$ cat config.mk
export PLATFORM = asap7
export DESIGN_NAME = lfsr_rand_gen
export DESIGN_NICKNAME = d
export VERILOG_FILES = /design/src/rtl/lfsr_pkg.sv /design/src/rtl/lfsr_core.sv /design/src/rtl/lfsr_rand_gen.sv
export SDC_FILE = /design/constraint.sdc
export NUM_CORES = 1
export LEC_CHECK = 0
export BUFFER_PORTS_ARGS = -buffer_cell BUFx2_ASAP7_75t_R
export CORE_AREA = 1 1 6.2 6.4
export CORNER = TC
export DETAILED_ROUTE_END_ITERATION = 6
export DIE_AREA = 0 0 7.2 7.4
export MAX_ROUTING_LAYER = M5
export PLACE_DENSITY = 0.81
export SYNTH_ARGS = -nofsm -noshare
export SYNTH_HDL_FRONTEND = slang
export SYNTH_SLANG_ARGS = --single-unit
export TNS_END_PERCENT = 50
$ cat constraint.sdc
# times in ps, capacitances in fF
create_clock -name clk -period 610 [get_ports clk]
set_input_delay 30.5 -clock clk [delete_from_list [all_inputs] [get_ports clk]]
set_output_delay 30.5 -clock clk [all_outputs]
set_load 1 [all_outputs]
$ cat src/rtl/lfsr_pkg.sv
// Shared LFSR types and the XNOR step function used by every LFSR user in this codebase.
package lfsr_pkg;

  typedef enum logic [0:0] {
    IDLE = 1'b0,
    DRAW = 1'b1
  } rng_state_t;

  localparam int unsigned LFSR_MAX_W = 64;

  // Caller zero-extends state/taps to LFSR_MAX_W and truncates the result back to width.
  function automatic logic [LFSR_MAX_W-1:0] lfsr_next(
    input logic [LFSR_MAX_W-1:0] state,
    input logic [LFSR_MAX_W-1:0] taps,
    input int unsigned           width
  );
    logic                  fb;
    logic [LFSR_MAX_W-1:0] nxt;
    fb         = ~^(state & taps);
    nxt        = state >> 1;
    nxt[width-1] = fb;
    return nxt;
  endfunction

endpackage

$ cat src/rtl/lfsr_core.sv
// Free-running XNOR LFSR with runtime load and all-ones lock-up recovery.
module lfsr_core
  import lfsr_pkg::*;
#(
  parameter int unsigned      WIDTH = 10,
  parameter logic [WIDTH-1:0] TAPS  = 10'b0000001001,
  parameter logic [WIDTH-1:0] SEED  = 10'b0011001001
) (
  input  logic             clk,
  input  logic             reset,
  input  logic             load,
  input  logic [WIDTH-1:0] load_value,
  output logic [WIDTH-1:0] state,
  output logic             lockup_seen
);

  logic [WIDTH-1:0] step;

  assign step = WIDTH'(lfsr_next(LFSR_MAX_W'(state), LFSR_MAX_W'(TAPS), WIDTH));

  // All-ones is the XNOR lock-up state: never let it in, recover to SEED instead.
  always_ff @(posedge clk or posedge reset) begin
    if (reset) begin
      state       <= SEED;
      lockup_seen <= 1'b0;
    end else if (load) begin
      if (&load_value) begin
        state       <= SEED;
        lockup_seen <= 1'b1;
      end else begin
        state <= load_value;
      end
    end else if (&state) begin
      state       <= SEED;
      lockup_seen <= 1'b1;
    end else begin
      state <= step;
    end
  end

endmodule

$ cat src/rtl/lfsr_rand_gen.sv
// Uniform random value in [0, RANGE-1] drawn from an LFSR by bounded rejection sampling.
module lfsr_rand_gen
  import lfsr_pkg::*;
#(
  parameter int unsigned      WIDTH     = 10,
  parameter logic [WIDTH-1:0] TAPS      = 10'b0000001001,
  parameter logic [WIDTH-1:0] SEED      = 10'b0011001001,
  parameter int unsigned      RANGE     = 10,
  parameter int unsigned      MAX_TRIES = 8,
  localparam int unsigned     OUT_W     = $clog2(RANGE)
) (
  input  logic             clk,
  input  logic             reset,
  input  logic             seed_load,
  input  logic [WIDTH-1:0] seed_in,
  input  logic             req,
  output logic             ready,
  output logic             valid,
  output logic [OUT_W-1:0] rand_out,
  output logic [WIDTH-1:0] state_out,
  output logic             lockup_seen
);

  localparam int unsigned TRY_W = (MAX_TRIES > 1) ? $clog2(MAX_TRIES) : 1;

  rng_state_t       fsm, fsm_nxt;
  logic [TRY_W-1:0] tries, tries_nxt;
  logic [OUT_W-1:0] rand_nxt;
  logic             valid_nxt;
  logic [OUT_W-1:0] cand;
  logic             cand_ok;
  logic             last_try;

  lfsr_core #(
    .WIDTH (WIDTH),
    .TAPS  (TAPS),
    .SEED  (SEED)
  ) u_core (
    .clk         (clk),
    .reset       (reset),
    .load        (seed_load),
    .load_value  (seed_in),
    .state       (state_out),
    .lockup_seen (lockup_seen)
  );

  assign cand     = state_out[OUT_W-1:0];
  assign cand_ok  = 32'(cand) < RANGE;
  assign last_try = tries == TRY_W'(MAX_TRIES - 1);
  assign ready    = (fsm == IDLE);

  // Fold fallback: OUT_W = clog2(RANGE) keeps cand below 2*RANGE, so cand-RANGE is in range.
  always_comb begin
    fsm_nxt   = fsm;
    tries_nxt = tries;
    rand_nxt  = rand_out;
    valid_nxt = 1'b0;
    case (fsm)
      IDLE: begin
        if (req) begin
          fsm_nxt   = DRAW;
          tries_nxt = '0;
        end
      end
      DRAW: begin
        if (cand_ok) begin
          rand_nxt  = cand;
          valid_nxt = 1'b1;
          fsm_nxt   = IDLE;
        end else if (last_try) begin
          rand_nxt  = OUT_W'(32'(cand) - RANGE);
          valid_nxt = 1'b1;
          fsm_nxt   = IDLE;
        end else begin
          tries_nxt = tries + 1'b1;
        end
      end
      default: fsm_nxt = IDLE;
    endcase
  end

  always_ff @(posedge clk or posedge reset) begin
    if (reset) begin
      fsm      <= IDLE;
      tries    <= '0;
      rand_out <= '0;
      valid    <= 1'b0;
    end else begin
      fsm      <= fsm_nxt;
      tries    <= tries_nxt;
      rand_out <= rand_nxt;
      valid    <= valid_nxt;
    end
  end

endmodule

==> results.md, run 1 <==
Timing:
- Final hold analysis gives a worst-case slack of 4.11 ps.
- The final count of negative-setup-slack endpoints is 0.
- The final worst-path cycle share is 39.1%.
- The maximum clock frequency is 4190 MHz.
- The routed design could run at a clock period as short as 239 ps.
- The slew of the pin with the lowest slew margin is 175 ps.
- The headroom to the max-slew limit is 45.2%.
- Setup repair after global routing left no endpoint under its margin.
- The worst clock skew is 4.71 ps.
- The final count of hold timing violations came to 0.
- The final worst-path setup slack is 371 ps.
- Summed over all failing endpoints, the final setup total negative slack is 0 ps.
- The number of max-slew violations in the final report came to 0.

Setup path:
- The worst reg-to-reg path cell count is 4.
- STA classifies the critical path endpoint as a flop.
- The buffers plus inverters on the worst setup path is 0.
- The critical path crosses 4 cells after its start point.
- The category of the critical setup timing path is flop to flop.
- The maximum fanout along the worst path is 7.
- Data on the critical path is required at its endpoint by 640 ps.
- The maximum single-stage delay on the critical path is 86 ps.
- Broken down by cell family, the worst path's largest delay share belongs to simple AND/OR/NAND/NOR gates.
- STA classifies the critical path startpoint as a flop.
- For this design, the slowest cell found on the critical path is DFFASRHQNx1_ASAP7_75t_R.
- The signal on the critical path passes through OR4x1, OR4x1, AND2x2, OAI21x1.
- The data arrival time of the worst path is 269 ps.
- The cell occurring most often along the worst timing path is OR4x1_ASAP7_75t_R.

Drt:
- The number of routed nets with antenna violations is 0.
- The wire length per cell is 1.40 µm.
- The violation count after the first detailed-routing iteration is 31.
- The sum of M3 wire segment lengths after detailed routing is 137 µm.
- Summed over all layers, the routed wires come to 258 µm.
- The total DRC errors in the routed layout is 0.
- Summing over every cut layer, the via total after detailed routing is 1034.
- The length of routed M4 wiring is 23 µm.
- For this block, wires on M2 add up to 84 µm.
- The per-cell via count in the routed design is 5.62.
- The pre-antenna-repair detailed-routing pass consisted of 3 iterations.

CTS:
- Clock tree synthesis inserted a total of 3 buffers.
- The clock passes through at most 2 buffers.
- After clock tree synthesis, the clock-pin slew on the worst setup and hold paths is 33 ps.
- For the worst-skew pair, the clock arrives at the later sink with an insertion delay of 46 ps.
- The total number of H-tree levels is 1.
- The number of clock sinks seen by CTS is 20.
- The total of cells resized after clock tree synthesis is 0.
- In this run the clock root is driven by a BUFx2_ASAP7_75t_R.
- Post-CTS timing repair inserted 0 buffers for setup.
- The CTS tree is built.

Synth:
- The share of the yosys chip area belonging to registers is 54.4%.
- The fraction of synthesis flops using an asynchronous set or reset pin is 100%.
- The post-synthesis average cell area is 0.152 µm².
- The leading register cell type out of synthesis is DFFASRHQNx1_ASAP7_75t_R.
- Ranked by total cell area, the synthesized netlist is headed by DFFASRHQNx1_ASAP7_75t_R 54%, INVx1_ASAP7_75t_R 6.3%, AO32x1_ASAP7_75t_R 5.0%, AO21x1_ASAP7_75t_R 4.4%, AND2x2_ASAP7_75t_R 3.1%.
- After synthesis, the most frequently instantiated cells are 20 x DFFASRHQNx1_ASAP7_75t_R, 20 x INVx1_ASAP7_75t_R, 7 x AO21x1_ASAP7_75t_R.
- The synthesized flop and latch total is 20.
- The number of unique standard cell types used by synthesis is 26.
- For this run, the number of Yosys warnings is 1.
- The post-synthesis instance total is 92.
- The largest area contributor in the synthesized netlist is DFFASRHQNx1_ASAP7_75t_R.
- The area share of the largest cell type after synthesis is 54.4%.
- The synthesized netlist occupies a cell area of 13.9 µm².

Job:
- The max-capacitance violation count is 0.

Pwr:
- The reported leakage power is 10.7 nW.
- Dividing total power by cell area gives a power density of 4400 nW/µm².
- Across the VDD grid, the largest voltage drop is 1.78 mV.
- The overall power of the completed layout is 80.8 µW.

Cells and area:
- The count of nets after finishing is 162.
- The number of fill cells in the layout is 148.
- The total area of multi-input combinational cells is 5.07 µm².
- Measured on the finished design, the core utilization comes to 69.8%.
- Registers take 7.58 µm².
- The area growth from synthesis to layout is 31.8%.
- The number of antenna diodes is 0.
- The fraction of final layout cells sized beyond drive strength 1 is 35.6%.
- The final non-filler cell area is 18.4 µm².
- Excluding fillers, the count of instances in the completed layout stands at 184.

Die:
- The I/O pin count is 31.
- The floorplan has 19 rows.
- Once the floorplan was initialized, standard cells occupied 53.0% of the core.
- The core area is 26.3 µm².
- The floorplan step set the die height to 7.40 µm.
- The floorplan step defined a die boundary enclosing 53.3 µm².
- The die is 7.20 µm wide.

Min path:
- The classification of the worst-slack hold path is input port to flop.
- The worst hold path passes through 2 cells.

Global routing:
- The first global-routing pass estimated 438 µm of wire.
- The largest net degree at the start of global routing is 21.
- In the global route stage, overall resource usage came out at 8.54%.
- The final global-route overflow total is 0.
- The via count of the first global-routing pass is 1073.

Placed design:
- After detailed placement, the total cell area comes to 17.8 µm².
- The count of buffers added on input and output ports is 30.
- Before CTS, the worst setup slack after placement is 370 ps.
- The final estimated routing congestion in global placement is 0.583.
- The placed instance count is 176.
- The estimated wirelength of the detail-placed design is 209 µm.

Outcome:
- The flow ran to the end, and the final reports show no timing, DRC or antenna violations.
-- flip-flops by register name, summed over array words and instances, names as in the netlist --
| name | cells |
|---|---|
| rand_out | 4 |
| fsm | 1 |
| u_core.lockup_seen | 1 |
| u_core.state | 10 |
| tries | 3 |
| valid | 1 |
-- final cells by class --
cell class | instances | area share (%)
sequential | 20 | 41.3
multi-input combinational | 47 | 27.6
timing repair buffer | 35 | 13.9
tap | 38 | 6.03
inverter | 21 | 5.24
tie | 20 | 4.76
clock buffer | 3 | 1.19
-- kinds of logic (layout without fill, tap and decap cells) --
logic type      after synthesis  after routing  synth area share, %
compound gates               24             24                 18.8
other cells                   1             20                0.314
xor+xnor                      1              1                 1.15
buf+inv                      24             59                 8.89
flops                        20             20                 54.4
simple gates                 22             22                 16.4
-- worst paths after layout --
kind	from	end	slack [ps]
max in group asynchronous	reset	u_core.state[6]	512
min in group asynchronous	reset	u_core.state[5]	22
setup reg to reg	u_core.state[3]	u_core.lockup_seen	371
hold reg to reg	u_core.lockup_seen	u_core.lockup_seen	55
hold / removal	seed_in[8]	u_core.state[8]	4
setup / recovery	u_core.state[3]	u_core.lockup_seen	371
-- placed cells by master, fill, tap and decap left out, types with 2 or more instances in the layout --
master	n
INVx1_ASAP7_75t_R	20
OR4x1_ASAP7_75t_R	3
AND4x1_ASAP7_75t_R	4
AO21x2_ASAP7_75t_R	2
AND2x2_ASAP7_75t_R	5
AO21x1_ASAP7_75t_R	7
NAND2x1_ASAP7_75t_R	4
BUFx2_ASAP7_75t_R	38
OA211x2_ASAP7_75t_R	2
TIEHIx1_ASAP7_75t_R	20
OAI21x1_ASAP7_75t_R	3
OR3x1_ASAP7_75t_R	2
AO32x1_ASAP7_75t_R	6
DFFASRHQNx1_ASAP7_75t_R	20
-- worst register-to-register path, stage by stage (launching register included) --
cell and delay (ps):
DFFASRHQNx1_ASAP7_75t_R 86, OR4x1_ASAP7_75t_R 45, OR4x1_ASAP7_75t_R 52, AND2x2_ASAP7_75t_R 29, OAI21x1_ASAP7_75t_R 12
-- routing by layer --
layer,track usage [%],up-vias,part of all wire [%]
M1,-,400,-
M2,12.1,554,33
M3,14.3,63,53
M4,2.55,17,8.9
M5,3.02,0,5.0
M6,-,0,0
M7,-,-,0
-- repair_timing --
item / CTS / global route
endpoints found under the setup margin: 0 / 0
hold buffers: 1 / 4
endpoints found under the hold margin: 1 / 4
-- power by group --
part | switching (mW) | internal (mW) | total [mW]
combinational | 0.0113 | 0.0113 | 0.0226
clock | 0.0109 | 0.00516 | 0.0161
sequential | 0.00509 | 0.0370 | 0.0421
total | 0.0273 | 0.0535 | 0.0808
No activity file was read; power rests on OpenSTA's default activity.
==> inputs of run 2 (changes only) <==
--- a/config.mk
+++ b/config.mk
@@ -6,12 +6,12 @@
 export NUM_CORES = 1
 export LEC_CHECK = 0
 export BUFFER_PORTS_ARGS = -buffer_cell BUFx2_ASAP7_75t_R
-export CORE_AREA = 1 1 6.2 6.4
+export CORE_AREA = 1 1 7.9 5.4
 export CORNER = TC
 export DETAILED_ROUTE_END_ITERATION = 6
-export DIE_AREA = 0 0 7.2 7.4
+export DIE_AREA = 0 0 8.9 6.4
 export MAX_ROUTING_LAYER = M5
-export PLACE_DENSITY = 0.81
+export PLACE_DENSITY = 0.77
 export SYNTH_ARGS = -nofsm -noshare
 export SYNTH_HDL_FRONTEND = slang
 export SYNTH_SLANG_ARGS = --single-unit
==> constraint.sdc (replaced) <==
# times in ps, capacitances in fF
create_clock -name clk -period 225 [get_ports clk]
set_input_delay 11.25 -clock clk [delete_from_list [all_inputs] [get_ports clk]]
set_output_delay 11.25 -clock clk [all_outputs]
set_load 1 [all_outputs]
==> run 2 against run 1 <==
Effect of this change: clock power rose to 3.8 times the previous value; clock skew shrank 0.41 ps; largest power group unchanged; non-clock buffer count increased by 30; worst hold slack better by 9.4 ps; critical endpoint is now rand_out[0]; via count rose by 16%; register-to-register slack got worse by 370 ps; highest routed layer unchanged; wire length grew 17%; sequential power rose to 2.6 times the previous value; first-iteration DRC count shrank 16%; cell count increased by 14%; design area grew 13%.
==> results.md, run 2 (synthesis gave the netlist of run 1 again) <==
Cells and area:
- The number of fill cells in the layout is 147 (was 148).
- The fraction of final layout cells sized beyond drive strength 1 is 47.5% (was 35.6%).
- Registers with the highest flip-flop counts: u_core.state: 10 flops, rand_out: 4 flops, tries: 3 flops (unchanged).
- The final non-filler cell area is 20.7 µm² (was 18.4 µm²).
- The area growth from synthesis to layout came to 48.9% (was 31.8%).
- The count of nets after finishing was 192 (was 162).
- Leading cell types in the layout, fill and taps excluded: 56 x BUFx2_ASAP7_75t_R, 20 x INVx1_ASAP7_75t_R, 20 x DFFASRHQNx1_ASAP7_75t_R, 20 x TIEHIx1_ASAP7_75t_R, 12 x BUFx3_ASAP7_75t_R (was 38 x BUFx2_ASAP7_75t_R, 20 x INVx1_ASAP7_75t_R, 20 x DFFASRHQNx1_ASAP7_75t_R, 20 x TIEHIx1_ASAP7_75t_R, 7 x AO21x1_ASAP7_75t_R).
- The leading cell type in the layout, fill and taps excluded is BUFx2_ASAP7_75t_R (unchanged).
- The register bank with the most flops is u_core.state (unchanged).
- The number of antenna diodes was 0 (unchanged).
- The number of flip-flops in the largest register was 10 (unchanged).

CTS:
- The root buffer cell is BUFx2_ASAP7_75t_R (unchanged).
- The number of buffers between clock root and the deepest sink came to 2 (unchanged).
- The total number of H-tree levels is 1 (unchanged).
- The total clock buffers created by CTS came to 3 (unchanged).
- The latest clock arrival within the worst-skew pair is 47 ps (was 46 ps).
- The clock transition at the registers of the reported paths is 34 ps (was 33 ps).
- The number of setup buffers added after CTS is 0 (unchanged).
- The number of clock sinks seen by CTS was 20 (unchanged).
- The CTS tree is built (unchanged).

Setup path:
- The worst path required time is 256 ps (was 640 ps).
- The maximum fanout along the worst path is 3 (was 7).
- The type of destination of the critical path is a flop (unchanged).
- The category of the critical setup timing path is flop to flop (unchanged).
- The worst reg-to-reg path cell count is 7 (was 4).
- The minimum setup slack among reg-to-reg paths is 5 ps (was 371 ps).
- The beginning of the worst register-to-register path is u_core.state[3] (unchanged).
- The worst flop-to-flop path endpoint is rand_out[0] (was u_core.lockup_seen).
- The type of origin of the critical path is a flop (unchanged).
- The data arrival time of the worst path came to 251 ps (was 269 ps).

Pwr:
- The total power divided by cell area came to 12100 nW/µm² (was 4400 nW/µm²).
- The reported leakage power is 13.7 nW (was 10.7 nW).
- The worst voltage drop across the vdd grid is 2.91 mV (was 1.78 mV).
- The overall power of the completed layout is 252 µW (was 80.8 µW).

Timing:
- The final count of hold timing violations is 0 (unchanged).
- The worst clock skew was 4.30 ps (was 4.71 ps).
- The number of max-slew violations in the final report was 0 (unchanged).
- The headroom to the max-slew limit is 67.3% (was 45.2%).
- The final worst-path cycle share is 97.7% (was 39.1%).
- The final critical delay including setup and external delays is 220 ps (was 239 ps).
- The sum of negative setup slack came to 0 ps (unchanged).
- The maximum clock frequency is 4550 MHz (was 4190 MHz).
- The slew of the pin with the lowest slew margin was 105 ps (was 175 ps).
- The final count of negative-setup-slack endpoints is 0 (unchanged).
- Setup repair after global routing missed its margin: true (was false).

Min path:
- The classification of the worst-slack hold path is input port to flop (unchanged).
- The worst hold path depth came to 4 (was 2).
- The hold-critical path endpoint is u_core.state[1] (was u_core.state[8]).
- The start point of the worst hold path is seed_in[1] (was seed_in[8]).

Job:
- The max-capacitance violation count was 0 (unchanged).

Drt:
- The total vias in the final route is 1204 (was 1034).
- The wire length per cell was 1.44 µm (was 1.40 µm).
- The routed wire length is 302 µm (was 258 µm).
- The per-cell via count in the routed design is 5.76 (was 5.62).
- The violation count after the first detailed-routing iteration is 26 (was 31).
- The total DRC errors in the routed layout was 0 (unchanged).
- The number of routed nets with antenna violations is 0 (unchanged).
- The detailed-router iteration count before antenna repair is 2 (was 3).

Die:
- The core area is 29.6 µm² (was 26.3 µm²).
- The die extent in x is 8.90 µm (was 7.20 µm).
- The die area came to 57.0 µm² (was 53.3 µm²).
- The I/O pin count is 31 (unchanged).
- The initial core utilization is 47.0% (was 53.0%).
- The die height is 6.40 µm (was 7.40 µm).
- The number of core rows is 16 (was 19).

Global routing:
- The wire length of the first global-routing pass is 517 µm (was 438 µm).
- The final global-route overflow total came to 0 (unchanged).
- The overall fraction of global-route tracks in use is 9.32% (was 8.54%).
- The largest net degree at the start of global routing is 13 (was 21).
- The via count of the first global-routing pass is 1170 (was 1073).

Placed design:
- The final estimated routing congestion in global placement is 0.546 (was 0.583).
- The estimated wirelength of the detail-placed design is 228 µm (was 209 µm).
- The post-detailed-placement cell area is 18.7 µm² (was 17.8 µm²).
- The number of buffer cells added on primary ports is 30 (unchanged).

Outcome:
- Result of the run: finished, final reports clean (unchanged).
==> run 2: worst max-delay path by stage <==
stage	start	end	slack, ps
2_1_floorplan	u_core.state[3]	u_core.lockup_seen	-6
3_3_place_gp	u_core.state[2]	tries[1]	7
3_5_place_dp	u_core.state[7]	u_core.lockup_seen	5
4_1_cts	u_core.state[2]	rand_out[0]	5
5_1_grt	u_core.state[2]	rand_out[1]	-1
6_report	u_core.state[3]	rand_out[0]	5
==> run 2: repair_timing <==
action | 4_1_cts | 5_1_grt
gates resized for setup | 0 | 1
endpoints found under the setup margin | 0 | 5
endpoints found under the hold margin | 23 | 2
hold buffers | 21 | 2
==> run 2: layout make-up <==
cell class / count / area [µm²] / area share, %
Inverter: 21 / 0.962 / 4.64
Clock buffer: 4 / 0.394 / 1.90
Timing Repair Buffer: 65 / 4.91 / 23.7
Sequential cell: 20 / 7.58 / 36.5
Tie cell: 20 / 0.875 / 4.22
Multi-Input combinational cell: 47 / 5.09 / 24.5
Tap cell: 32 / 0.933 / 4.50
==> run 2: layer usage <==
metal  vias to the layer above  routed length, µm  global-route usage, %
M3                          76                143                   13.9
M5                           0                 13                   2.16
M1                         461                  -                      -
M4                          19                 30                   2.87
M6                           0                  0                      -
M2                         648                114                   16.0
M7                           -                  0                      -
==> run 2: stage by stage <==
step | hold slack, ps | worst slack (ps) | std cells | util (%)
after CTS | 0.582 | 5.02 | 207 | 69.5
after detailed placement | 36.4 | 5.31 | 182 | 63.0
after floorplan | 17.9 | -6.10 | 111 | -
final | 13.5 | 5.20 | 209 | 70.0
after global placement | 35.9 | 6.52 | 182 | 63.0
after global routing | 12.1 | -1.37 | 209 | 70.0
==> run 2: report_power, final <==
part | internal, mW | switching [mW]
registers | 0.100 | 0.00999
clock network | 0.0286 | 0.0318
logic | 0.0429 | 0.0385
==> run 2: worst max-delay path, stage by stage (launching register included) <==
cell	delay, ps
DFFASRHQNx1_ASAP7_75t_R	66
BUFx3_ASAP7_75t_R	24
AO21x2_ASAP7_75t_R	29
OAI21x1_ASAP7_75t_R	22
INVx4_ASAP7_75t_R	10
BUFx3_ASAP7_75t_R	20
NAND2x1_ASAP7_75t_R	10
OA21x2_ASAP7_75t_R	22
